--- src/rtl/imem_controller_if.sv ---
// Instruction-memory port bundle between imem_controller and the memory.
// The controller drives every signal; the memory only observes them.
interface imem_controller_if ();

    logic        i_write;
    logic        i_enable;
    logic [31:0] mem_addr;
    logic [31:0] mem_wdata;

    modport master (
        output i_write,
        output i_enable,
        output mem_addr,
        output mem_wdata
    );

    modport slave (
        input i_write,
        input i_enable,
        input mem_addr,
        input mem_wdata
    );

endinterface

--- src/rtl/imem_controller.sv ---
// Sequencer and arbiter for the instruction-fetch stage.
// Owns the single instruction-memory port: in LOAD it writes the program
// image word by word starting at LOAD_BASE; in RUN it hands the port to the
// fetch address and releases halt. Out-of-image fetches stop the core with
// a sticky fault flag. All outputs are registered except the RUN-mode
// address, which follows pc_mem directly so fetches see no added latency.
module imem_controller #(
    parameter logic [31:0] LOAD_BASE = 32'd10000,
    parameter int          MAX_WORDS = 1024,
    parameter int          CNT_W     = 16
) (
    input  logic                 clk,
    input  logic                 reset,
    input  logic                 program_load,
    input  logic                 start,
    input  logic                 load_valid,
    input  logic [31:0]          instruction,
    input  logic                 load_done,
    input  logic                 halt_req,
    input  logic [31:0]          pc_mem,
    output logic                 halt,
    imem_controller_if.master    mem,
    output logic                 pc_init,
    output logic [CNT_W-1:0]     load_count,
    output logic                 overflow,
    output logic                 fault,
    output logic [1:0]           state
);

    typedef enum logic [1:0] {
        IDLE   = 2'd0,
        LOAD   = 2'd1,
        RUN    = 2'd2,
        HALTED = 2'd3
    } state_t;

    localparam logic [CNT_W-1:0] MAX_COUNT = CNT_W'(MAX_WORDS);

    state_t cur_state;
    state_t next_state;

    // Registered copies of the memory-port outputs.
    logic        i_write_q;
    logic        i_enable_q;
    logic [31:0] mem_addr_q;
    logic [31:0] mem_wdata_q;

    // Next values for every registered output.
    logic             halt_n;
    logic             i_write_n;
    logic             i_enable_n;
    logic [31:0]      mem_addr_n;
    logic [31:0]      mem_wdata_n;
    logic             pc_init_n;
    logic [CNT_W-1:0] load_count_n;
    logic             overflow_n;
    logic             fault_n;

    // Byte address one past the last loaded word. It doubles as the
    // address of the next word to be written and as the end of the image.
    logic [31:0] count_bytes;
    logic [31:0] next_word_addr;
    logic        word_accept;
    logic        word_drop;
    logic        fetch_fault;
    logic        entering_load;

    assign count_bytes    = 32'(load_count) << 2;
    assign next_word_addr = LOAD_BASE + count_bytes;

    assign word_accept = (cur_state == LOAD) && load_valid && (load_count < MAX_COUNT);
    assign word_drop   = (cur_state == LOAD) && load_valid && !(load_count < MAX_COUNT);

    // The first RUN cycle is skipped because if_stage is still loading its
    // PC from LOAD_BASE and pc_mem does not yet reflect the new value.
    assign fetch_fault = (cur_state == RUN) && !pc_init &&
                         ((pc_mem < LOAD_BASE) ||
                          (pc_mem >= next_word_addr) ||
                          (pc_mem[1:0] != 2'b00));

    assign entering_load = (next_state == LOAD) && (cur_state != LOAD);

    // State register: the FSM is the only writer of the state.
    always_ff @(posedge clk) begin
        if (reset) begin
            cur_state <= IDLE;
        end else begin
            cur_state <= next_state;
        end
    end

    // Next-state selection: program_load always outranks start.
    always_comb begin
        next_state = cur_state;
        unique case (cur_state)
            IDLE: begin
                if (program_load) begin
                    next_state = LOAD;
                end else if (start && (load_count != '0)) begin
                    next_state = RUN;
                end
            end
            LOAD: begin
                if (load_done) begin
                    next_state = IDLE;
                end
            end
            RUN: begin
                if (halt_req || fetch_fault) begin
                    next_state = HALTED;
                end
            end
            HALTED: begin
                if (program_load) begin
                    next_state = LOAD;
                end else if (start) begin
                    next_state = RUN;
                end
            end
            default: begin
                next_state = IDLE;
            end
        endcase
    end

    // Output logic: compute what each registered output holds after the edge.
    always_comb begin
        halt_n       = 1'b1;
        i_write_n    = 1'b0;
        i_enable_n   = 1'b0;
        mem_addr_n   = mem_addr_q;
        mem_wdata_n  = mem_wdata_q;
        pc_init_n    = 1'b0;
        load_count_n = load_count;
        overflow_n   = overflow;
        fault_n      = fault;

        // A word accepted in LOAD is written one cycle later, even when
        // load_done arrives with it and the FSM is already back in IDLE.
        if (word_accept) begin
            i_write_n    = 1'b1;
            i_enable_n   = 1'b1;
            mem_addr_n   = next_word_addr;
            mem_wdata_n  = instruction;
            load_count_n = load_count + CNT_W'(1);
        end

        if (word_drop) begin
            overflow_n = 1'b1;
        end

        // Track the fetch address so it is held when RUN is left.
        if (cur_state == RUN) begin
            mem_addr_n = pc_mem;
        end

        if (fetch_fault) begin
            fault_n = 1'b1;
        end

        if (next_state == RUN) begin
            halt_n     = 1'b0;
            i_enable_n = 1'b1;
            pc_init_n  = (cur_state == IDLE);
            if (cur_state == HALTED) begin
                fault_n = 1'b0;
            end
        end

        if (entering_load) begin
            load_count_n = '0;
            overflow_n   = 1'b0;
            fault_n      = 1'b0;
        end
    end

    // Output registers with synchronous reset to the quiescent, halted state.
    always_ff @(posedge clk) begin
        if (reset) begin
            halt        <= 1'b1;
            i_write_q   <= 1'b0;
            i_enable_q  <= 1'b0;
            mem_addr_q  <= 32'd0;
            mem_wdata_q <= 32'd0;
            pc_init     <= 1'b0;
            load_count  <= '0;
            overflow    <= 1'b0;
            fault       <= 1'b0;
        end else begin
            halt        <= halt_n;
            i_write_q   <= i_write_n;
            i_enable_q  <= i_enable_n;
            mem_addr_q  <= mem_addr_n;
            mem_wdata_q <= mem_wdata_n;
            pc_init     <= pc_init_n;
            load_count  <= load_count_n;
            overflow    <= overflow_n;
            fault       <= fault_n;
        end
    end

    assign mem.i_write   = i_write_q;
    assign mem.i_enable  = i_enable_q;
    assign mem.mem_wdata = mem_wdata_q;
    assign mem.mem_addr  = (cur_state == RUN) ? pc_mem : mem_addr_q;
    assign state         = cur_state;

endmodule

--- src/flat_wrapper.sv ---
// flat-port wrapper written by rule: the top's interface ports become plain ports
module imem_controller_flat 
#(
    parameter logic [31:0] LOAD_BASE = 32'd10000,
    parameter int          MAX_WORDS = 1024,
    parameter int          CNT_W     = 16
)
  (clk, reset, program_load, start, load_valid, instruction, load_done, halt_req, pc_mem, halt, pc_init, load_count, overflow, fault, state, mem_i_write, mem_i_enable, mem_mem_addr, mem_mem_wdata);
  imem_controller_if mem_i ();
  input  logic clk;
  input  logic reset;
  input  logic program_load;
  input  logic start;
  input  logic load_valid;
  input  logic [31:0] instruction;
  input  logic load_done;
  input  logic halt_req;
  input  logic [31:0] pc_mem;
  output logic halt;
  output logic pc_init;
  output logic [CNT_W-1:0] load_count;
  output logic overflow;
  output logic fault;
  output logic [1:0] state;
  output wire logic [$bits(mem_i.i_write)-1:0] mem_i_write;
  output wire logic [$bits(mem_i.i_enable)-1:0] mem_i_enable;
  output wire logic [$bits(mem_i.mem_addr)-1:0] mem_mem_addr;
  output wire logic [$bits(mem_i.mem_wdata)-1:0] mem_mem_wdata;
  assign mem_i_write = mem_i.i_write;
  assign mem_i_enable = mem_i.i_enable;
  assign mem_mem_addr = mem_i.mem_addr;
  assign mem_mem_wdata = mem_i.mem_wdata;
  imem_controller #(.LOAD_BASE(LOAD_BASE), .MAX_WORDS(MAX_WORDS), .CNT_W(CNT_W)) u_core (.clk(clk), .reset(reset), .program_load(program_load), .start(start), .load_valid(load_valid), .instruction(instruction), .load_done(load_done), .halt_req(halt_req), .pc_mem(pc_mem), .halt(halt), .mem(mem_i), .pc_init(pc_init), .load_count(load_count), .overflow(overflow), .fault(fault), .state(state));
endmodule
--- config.mk ---
export PLATFORM = asap7
export DESIGN_NAME = imem_controller_flat
export DESIGN_NICKNAME = d
export VERILOG_FILES = /design/src/rtl/imem_controller_if.sv /design/src/rtl/imem_controller.sv /design/src/flat_wrapper.sv
export SDC_FILE = /design/constraint.sdc
export NUM_CORES = 1
export LEC_CHECK = 0
export BUFFER_PORTS_ARGS = -buffer_cell BUFx3_ASAP7_75t_R
export CORE_AREA = 1 1 13.4 13.6
export CORNER = TC
export CTS_CLUSTER_SIZE = 10
export DETAILED_ROUTE_END_ITERATION = 10
export DIE_AREA = 0 0 14.4 14.6
export PLACE_DENSITY = 0.73
export SETUP_SLACK_MARGIN = 15.0
export SKIP_CTS_REPAIR_TIMING = 1
export SLEW_MARGIN = 10
export SYNTH_ARGS = -nofsm -noshare
export SYNTH_HDL_FRONTEND = slang
export SYNTH_SLANG_ARGS = --single-unit
--- constraint.sdc ---
# times in ps, capacitances in fF
create_clock -name clk -period 390 [get_ports clk]
set_clock_uncertainty 15 [all_clocks]
set_input_delay 19.5 -clock clk [delete_from_list [all_inputs] [get_ports clk]]
set_output_delay 19.5 -clock clk [all_outputs]
set_load 3 [all_outputs]
# Yosys cells after proc, flatten, opt, wreduce, memory -nomap -nowiden
# Index checks and enable logic that the tools add are counted.
[word_totals]
reg_bits = 88
in_bits = 71
out_inout_bits = 88
word_cells = 56
[op_classes]
addsub = 2
magnitude_cmp = 3
eq_ne = 6
mux = 16
bitwise = 1
reduce_logical = 18
[op_table]
columns = ["op", "n"]
rows = [
  ["two-way mux 32 bit", 3],
  ["greater-or-equal comparator 32 bit", 1],
  ["less-than comparator 32 x 14 -> 1 bit (second input constant)", 1],
  ["adder 14 x 18 -> 19 bit (first input constant)", 1],
  ["adder 16 x 1 -> 16 bit (second input constant)", 1],
  ["less-than comparator 16 x 11 -> 1 bit (second input constant)", 1],
  ["nonzero test 16 bit", 1],
  ["two-way mux 2 bit", 6],
  ["one-hot mux 2 bit (4 select lines)", 1],
  ["logical AND 1 bit", 7],
  ["equality test 2 bit (second input constant)", 3],
  ["two-way mux 1 bit", 6],
  ["equality test 2 x 1 -> 1 bit (second input constant)", 2],
  ["nonzero test 2 bit", 2],
  ["OR reduction 2 bit", 2],
  ["logical OR 1 bit", 3],
  ["logical NOT 1 bit", 2],
  ["logical NOT 2 bit", 1],
  ["!= test 2 x 1 -> 1 bit (second input constant)", 1],
  ["NOT 1 bit", 1],
]

# Longest topological paths before layout
# Gate-level depths: netlist of the first run.
[logic_depth]
word_depth = 11
mapped_depth = 10
ltp_nobuf = 8

# Worst setup path before layout of the first run
# Ideal clock, no wire load.
[synth_path]
kind = "flip-flop to flip-flop"
start = "register u_core.load_count[5]"
end = "register u_core.fault"
setup_ps = 20.2
t_arrival_ps = 349.2
t_required_ps = 354.8
slack_ps = 5.7
stages_incl_launch_ff = 10
path_buffers = 1
period_less_slack_ps = 384.3
cell_sequence = "DFFHQNx1 > BUFx6f > OR4x2 > AO221x2 > OR2x6 > XNOR2x1 > OR5x1 > AO221x1 > AOI21x1 > OA211x2"
[synth_between]
elab_chain_len = 11
word_cells_on_any_way = 19
cone_classes = "add/sub (1); order compare (1); eq/ne (2); mux (7); reduce/logical (8)"
[synth_lines]
columns = ["element", "line", "rtl"]
rows = [
  ["start: declaration", "imem_controller.sv:24", "output logic [CNT_W-1:0] load_count,"],
  ["start signal: assignment", "imem_controller.sv:196", "load_count <= load_count_n;"],
  ["adder 14 x 18 -> 19 bit", "imem_controller.sv:69", "assign next_word_addr = LOAD_BASE + count_bytes;"],
  ["greater-or-equal comparator 32 bit", "imem_controller.sv:78", "(pc_mem >= next_word_addr) ||"],
  ["logical OR 1 bit", "imem_controller.sv:77", "((pc_mem < LOAD_BASE) ||"],
  ["logical OR 1 bit", "imem_controller.sv:78", ""],
  ["logical AND 1 bit", "imem_controller.sv:76", "assign fetch_fault = (cur_state == RUN) && !pc_init &&"],
  ["logical OR 1 bit", "imem_controller.sv:109", "if (halt_req || fetch_fault) begin"],
  ["two-way mux 2 bit", "imem_controller.sv:109", ""],
  ["one-hot mux 2 bit (4 select lines)", "imem_controller.sv:95", "unique case (cur_state)"],
  ["equality test 2 x 1 -> 1 bit", "imem_controller.sv:81", "assign entering_load = (next_state == LOAD) && (cur_state != LOAD);"],
  ["logical AND 1 bit", "imem_controller.sv:81", ""],
  ["OR reduction 2 bit (no source line)", "--", ""],
  ["end signal: assignment", "imem_controller.sv:198", "fault <= fault_n;"],
  ["end: declaration", "imem_controller.sv:26", "output logic fault,"],
]
# Several ways; a longest one is shown, not always the timed one.
# A chain may end at the register's enable or synchronous reset.

# Worst setup path after layout of the first run
[layout_path]
start = "register u_core.load_count[2]"
end = "register u_core.i_enable_q, in the netlist u_core.mem.i_enable"
[layout_between]
elab_chain_len = 10
word_cells_on_any_way = 17
cone_classes = "add/sub (1); order compare (2); eq/ne (1); mux (6); reduce/logical (7)"
[layout_lines]
columns = ["element", "line", "rtl"]
rows = [
  ["adder 14 x 18 -> 19 bit", "imem_controller.sv:69", ""],
  ["greater-or-equal comparator 32 bit", "imem_controller.sv:78", ""],
  ["logical OR 1 bit", "imem_controller.sv:77", ""],
  ["logical OR 1 bit", "imem_controller.sv:78", ""],
  ["logical AND 1 bit", "imem_controller.sv:76", ""],
  ["logical OR 1 bit", "imem_controller.sv:109", ""],
  ["two-way mux 2 bit", "imem_controller.sv:109", ""],
  ["one-hot mux 2 bit (4 select lines)", "imem_controller.sv:95", ""],
  ["equality test 2 bit", "imem_controller.sv:161", "if (next_state == RUN) begin"],
  ["two-way mux 1 bit (*)", "imem_controller.sv:161", ""],
  ["end signal: assignment", "imem_controller.sv:192", "i_enable_q <= i_enable_n;"],
  ["end: declaration", "imem_controller.sv:44", "logic i_enable_q;"],
]
# Mark *: on every way between the ends. The rest lies on a longest branch, timed or not.

==> results.md, run 1 <==
* Status: finished clean
* Synth Warn # at 1
* CTS Buf Count at 9
* Buf/Inv on CP at 0
* Non-filler cells in the finished layout at 888
* Netlist cell types at 38
* Leak at 100.8 nW
* Max capacitance violation total at 0
* Leading cell type by number of instances after synthesis: DFFHQNx1
* Mapped Nets at 611
* Crit Path Class: flip-flop to flip-flop
* Synth top area share at between 30% and 40%
* DR iter-0 viols at 163
* Largest net degree at the start of global routing at 64
* Clk slew on worst S/H paths at 28 ps
* Synth Instances at 540
* Die H at 14.60 um
* M3 WL at 765 um
* Reg2reg start: u_core.load_count[2]
* Worst setup startpoint: u_core.load_count[2]
* Final net count at 862
* Post-route setup TNS at 0 ps
* Top_reg_cell synth: DFFHQNx1
* Slowest cell on the critical path: OR4x2
* Drt pass-1 iters at 3
* Routed wire length at 1.632 mm
* Starting density of the core at 43.87%
* Max clock buf depth at 2
* Area grow syn2layout at 37.18%
* Actual slew at the worst max-slew pin at 143.2 ps
* Antenna-violating nets left at 0
* Crit end category: flip-flop
* Crit path max-delay family: compound AO/OA/AOI/OAI gates
* Via density at 6.541
* Number of H-tree branching levels at 3
* Pwr per Cell Area at 6505 nW/um^2
* Fmax at 2.689 GHz
* Flops & latches, synth at 88
* Syn Area/Cell at 0.1248 sq um
* GP Congestion at ~0.58
* Root buffer cell: BUFx4
* Peak VDD IR at approximately 2.2 mV
* Hold Startpoint: pc_mem[15]
* Crit-path cells: OR4x2 -> AO221x2 -> OR2x6 -> XNOR2x1 -> OR5x1 -> AO221x1 -> AO21x1 -> AO21x2
* N_diodes at 0
* Smallest hold slack at 3.732 ps
* Post-route DRC at 0
* Worst path max stage delay at 59 ps
* WL/cell at between 1.5 and 2 um
* RSZ-0062 raised after global routing: true
* Share of cells above drive strength 1 at 56.78%
* All-Layer GR Usage at 8.782%
* Req. time, crit path at 439 ps
* Via count at 5808
* Top post-synthesis cells by area: DFFHQNx1 (38%), OA211x2 (7.6%), OR2x2 (5.6%), AO21x1 (5.5%), NOR2x1 (5.2%)
* Max_slew headroom at 55.24%
* Total power draw at between 0.6 and 0.7 mW
* Vias in the first global route at 5001
* Pins Over Slew Limit at 0
* Core ar. at 153.6 sq um
* Boundary Pins at roughly 160
* Minimum clock period at approximately 370 ps
* Clock Latency Late Sink at 66 ps
* Total grt overflow at 0
* Die extent in x at 14.40 um
* Top cells by count, synth: DFFHQNx1 (88), INVx1 (70), OA211x2 (44)
* Full die area at 210.2 sq um
* # setup viols final at 0
* Placed insts at 774
* Fillers at 750
* CTS tree: done
* Clock sinks at 88
* Seq/Total Area, Yosys at 38.09%
* M2 Wirelength at roughly 610 um
* Worst Path Arrival at ~420 ps
* First-pass GRT wire length at 2.380 mm
* Share of flip-flops with an asynchronous set or reset at 0%
* DP HPWL at 1.192 mm
* PortBufs at 158
* Leading area contributor after synthesis: DFFHQNx1
* Final period utilization at 95.35%
* Site Rows at 46
* CP max FO at 7
* Startpoint Class: flip-flop
* Mapped Area at 67.37 sq um
* Final hold vios at 0
* Worst hold path class: input port to flip-flop
* M4 WL at around 150 um
cells in the final DEF, fill, tap and decap left out, types with 3 or more instances in the layout:
master / instances
AO21x1: 42
INVx1: 69
NOR2x1: 40
AND3x1: 20
OAI21x1: 5
AND4x1: 5
AND2x2: 34
AOI211x1: 3
DFFHQNx1: 88
AOI22x1: 3
AOI21x1: 8
XNOR2x2: 14
OR4x1: 4
OA21x2: 13
NAND2x1: 24
OR3x1: 13
OA211x2: 44
BUFx4: 9
BUFx3: 178
XNOR2x1: 3
OR5x1: 5
AO221x1: 4
OR2x2: 43
BUFx2: 95
final timing paths:
path / end / slack [ps] / cells past startpoint
worst min register to register: u_core.overflow / 54 / 2
worst min-delay path: u_core.mem_addr_q[15] / 4 / 4
worst max-delay path: u_core.mem.i_enable / 18 / 8
worst max register to register: u_core.mem.i_enable / 18 / 8
per-stage QoR:
step	setup slack, ps	area [sq um]	utilization [%]
2_1_floorplan	8.444	67.37	-
3_3_place_gp	19.10	82.77	53.89
3_5_place_dp	14.88	82.77	53.89
4_1_cts	9.131	85.00	55.34
5_1_grt	10.85	92.42	60.18
6_report	18.12	92.42	60.18
cell families (layout without fill, tap and decap cells):
group	Yosys count	count (layout)	synth area share, %
AO/OA/AOI/OAI	135	135	22.70
XOR/XNOR	18	18	4.350
adder cells (fa/ha/maj)	2	2	0.3895
buffers and inverters	105	361	8.743
flip-flops	88	88	38.09
AND/OR/NAND/NOR	192	192	25.73
layout make-up:
| cell class | count | area, sq um | share of cell area (%) |
|---|---|---|---|
| clock buffers | 12 | 1.866 | 2.019 |
| repair buffers | 275 | 22.95 | 24.83 |
| clock inverters | 4 | 0.3645 | 0.3944 |
| flip-flops and latches | 88 | 25.66 | 27.76 |
| multi-input cells | 347 | 35.82 | 38.76 |
| inverters | 70 | 3.076 | 3.329 |
| well taps | 92 | 2.683 | 2.903 |
worst min-delay path, delay by kind of cell:
family | cells | cell delay [ps]
compound gates | 1 | 25
buf+inv | 2 | 35
simple gates | 1 | 21
where the power goes:
part | switching (mW) | internal [mW] | total, mW
registers | 0.00365 | 0.280 | 0.284
clock network | 0.0975 | 0.101 | 0.198
logic | 0.0543 | 0.0647 | 0.119
total | 0.155 | 0.446 | 0.601
sequential cells by signal, indices dropped and copies added (netlist names):
| name | flops |
|---|---|
| u_core.mem.i_write | 1 |
| u_core.mem.i_enable | 1 |
| u_core.pc_init | 1 |
| u_core.halt | 1 |
| u_core.state | 2 |
| u_core.overflow | 1 |
| u_core.fault | 1 |
| u_core.mem_addr_q | 32 |
| u_core.load_count | 16 |
| u_core.mem.mem_wdata | 32 |
layer usage:
metal / global-route usage [%] / share of wire [%] / vias up
M7: 0 / 0 / -
M6: 0 / 0 / 0
M5: 4.091 / 6.4 / 0
M4: 2.543 / 9.1 / 109
M3: 17.03 / 47 / 378
M2: 19.25 / 38 / 3022
M1: - / - / 2299
Note: power is estimated with default switching activity, not from simulation.
==> run 2, diff against run 1 <==
--- a/config.mk
+++ b/config.mk
@@ -11,7 +11,8 @@
 export CTS_CLUSTER_SIZE = 10
 export DETAILED_ROUTE_END_ITERATION = 10
 export DIE_AREA = 0 0 14.4 14.6
-export PLACE_DENSITY = 0.73
+export GPL_ROUTABILITY_DRIVEN = 0
+export PLACE_DENSITY = 0.71
 export SETUP_SLACK_MARGIN = 15.0
 export SKIP_CTS_REPAIR_TIMING = 1
 export SLEW_MARGIN = 10
==> constraint.sdc (replaced) <==
# times in ps, capacitances in fF
create_clock -name clk -period 460 [get_ports clk]
set_clock_uncertainty 15 [all_clocks]
set_input_delay 23 -clock clk [delete_from_list [all_inputs] [get_ports clk]]
set_output_delay 23 -clock clk [all_outputs]
set_load 3 [all_outputs]
==> run 2 against run 1 <==
  * Power fell by 14%
  * Global-route usage shrank 0.097 points
  * Non-clock buffer count shrank 19
  * Wire length decreased by 2.0%
  * Cell count decreased by 2.1%
  * Sequential cell count did not move
  * Largest cell class unchanged
  * Via count shrank 2.8%
  * Die area stayed put
==> results.md, run 2 (synthesis results as in run 1) <==
* DR iter-0 viols at 154 (-5.5%)
* Clock sinks at 88 (unchanged)
* Number of H-tree branching levels at 3 (unchanged)
* Minimum clock period at 417.7 ps
* Hold Path Stages at 4 (unchanged)
* Peak VDD IR at 1.769 mV (-18%)
* Share of cells above drive strength 1 at 55.60% (-1.2 points)
* Max_slew headroom at 61.03% (+5.8 points)
* Startpoint Class: flip-flop
* Die extent in x at 14.40 um (unchanged)
* Req. time, crit path at 422 ps (-17 ps)
* Placed cell area at 81.90 sq um (-1.1%)
* Worst hold path class: input port to flip-flop
* Leak at 97.31 nW (-3.5%)
* Site Rows at 46 (unchanged)
* PortBufs at 158 (unchanged)
* Root buffer cell: BUFx4
* Max clock buf depth at 2 (unchanged)
* Post-route DRC at 0 (unchanged)
* Pwr per Cell Area at 5710 nW/um^2 (-12%)
* Actual slew at the worst max-slew pin at 124.7 ps (-18.54 ps)
* N_diodes at 0 (unchanged)
* FF-to-FF setup slack at 60 ps (+42 ps)
* WL/cell at 1.841 um (+0.18%)
* Clk slew on worst S/H paths at 27 ps (about the same)
* Area grow syn2layout at 34.75%
* Largest net degree at the start of global routing at 52 (-19%)
* Total power draw at 0.5184 mW (-14%)
* Routed wire length at 1.600 mm (-2.0%)
* Crit end category: primary output
* # setup viols final at 0 (unchanged)
* Core Util, Final at 59.11% (-1.1 points)
* RSZ-0062 raised after global routing: false
* Final hold vios at 0 (unchanged)
* Crit-path cells: INVx1 -> AND2x2 -> BUFx6f -> NOR2x1 -> AO21x1 -> BUFx3
* Clock Latency Late Sink at 66 ps (about the same)
* Die H at 14.60 um (unchanged)
* Antenna-violating nets left at 0 (unchanged)
* Drt pass-1 iters at 4 (+1)
* Final worst slack at 42.31 ps (+24.18 ps)
* Worst Path Arrival at 380 ps (-41 ps)
* Via count at 5645 (-2.8%)
* RR Endpoint: u_core.fault
* CTS Buf Count at 9 (unchanged)
* Final net count at 843 (-2.2%)
* CP max FO at 51 (+44)
* First-pass GRT wire length at 2.367 mm (-0.55%)
* Crit Path Class: flip-flop to primary output
* Boundary Pins at 159 (unchanged)
* Status: finished clean
* Fmax at 2.394 GHz
* Worst Hold Endpoint: u_core.mem_addr_q[17]
* Post-route setup TNS at 0 ps (unchanged)
* All-Layer GR Usage at 8.685% (-0.097 points)
* Slowest cell on the critical path: DFFHQNx1
* CTS tree: done
* Core ar. at 153.6 sq um (unchanged)
* Post-route cell area at 90.79 sq um (-1.8%)
* Total grt overflow at 0 (unchanged)
* Via density at 6.496 (-0.68%)
* Full die area at 210.2 sq um (unchanged)
* Most common cell after layout, fill and taps aside: BUFx3
* Final period utilization at 90.80%
* Starting density of the core at 43.87% (unchanged)
* Fillers at 776 (+3.5%)
* Max capacitance violation total at 0 (unchanged)
* Worst path max stage delay at 77 ps (+18 ps)
* Crit path max-delay family: buffers and inverters
* Most frequent cells in the layout: BUFx3 (166), BUFx2 (89), DFFHQNx1 (88)
* Vias in the first global route at 4905 (-1.9%)
* DP HPWL at 1.185 mm (-0.56%)
* Worst Reg-to-Reg Cells at 8 (unchanged)
* Buf/Inv on CP at 3 (+3)
* Reg2reg start: u_core.load_count[4]
* Hold Startpoint: pc_mem[17]
* Pins Over Slew Limit at 0 (unchanged)
* Worst slack at placement at 60.58 ps (+45.71 ps)
==> run 2: changes by cell type in the layout (fill, tap and decap cells not counted), sizes merged <==
| cell | delta |
|---|---|
| BUF | -18 |
| INV | -1 |
==> run 2: metal layers <==
metal | vias up | track usage (%) | wire, um
M1 | 2263 | - | -
M2 | 2935 | 19.47 | 627
M3 | 347 | 16.46 | 750
M4 | 100 | 2.318 | 137
M5 | 0 | 4.269 | 84
M6 | 0 | 0 | 0
M7 | - | 0 | 0
==> run 2: through the flow <==
step           instances  hold WS [ps]
6_report             869         2.520
4_1_cts              780        -45.65
3_5_place_dp         764         30.00
3_3_place_gp         764         30.05
2_1_floorplan        540         29.53
5_1_grt              869       -0.8815
==> run 2: area by class of cell <==
cell class | instances | area (sq um) | share of cell area (%)
multi-input combinational | 347 | 35.82 | 39.46
sequential | 88 | 25.66 | 28.26
timing repair buffer | 256 | 21.16 | 23.30
inverter | 70 | 3.062 | 3.372
tap | 92 | 2.683 | 2.955
clock buffer | 13 | 2.114 | 2.329
clock inverter | 3 | 0.2916 | 0.3212
==> run 2: worst register-to-register path, delay by kind of cell (launching register included) <==
| kind | cells | stage delay [ps] |
|---|---|---|
| simple gates | 3 | 152 |
| compound gates | 4 | 143 |
| flops | 1 | 57 |
| xor+xnor | 1 | 20 |
==> run 2: power breakdown <==
| group | internal (mW) | switching, mW |
|---|---|---|
| Clock | 0.0952 | 0.0830 |
| Combinational | 0.0537 | 0.0449 |
| Sequential | 0.238 | 0.00363 |
| Total | 0.387 | 0.132 |
==> run 2: how the worst max path moves through the flow <==
stage | startpoint | end | slack, ps | cells after the start
after floorplan | u_core.load_count[5] | u_core.fault | 76 | 9
final | u_core.state[1] | mem_mem_addr[27] | 42 | 6
after global routing | u_core.state[1] | mem_mem_addr[30] | 29 | 6
after detailed placement | u_core.load_count[4] | u_core.fault | 61 | 8
after global placement | u_core.load_count[5] | u_core.fault | 64 | 8
after CTS | u_core.state[1] | mem_mem_addr[30] | 46 | 6
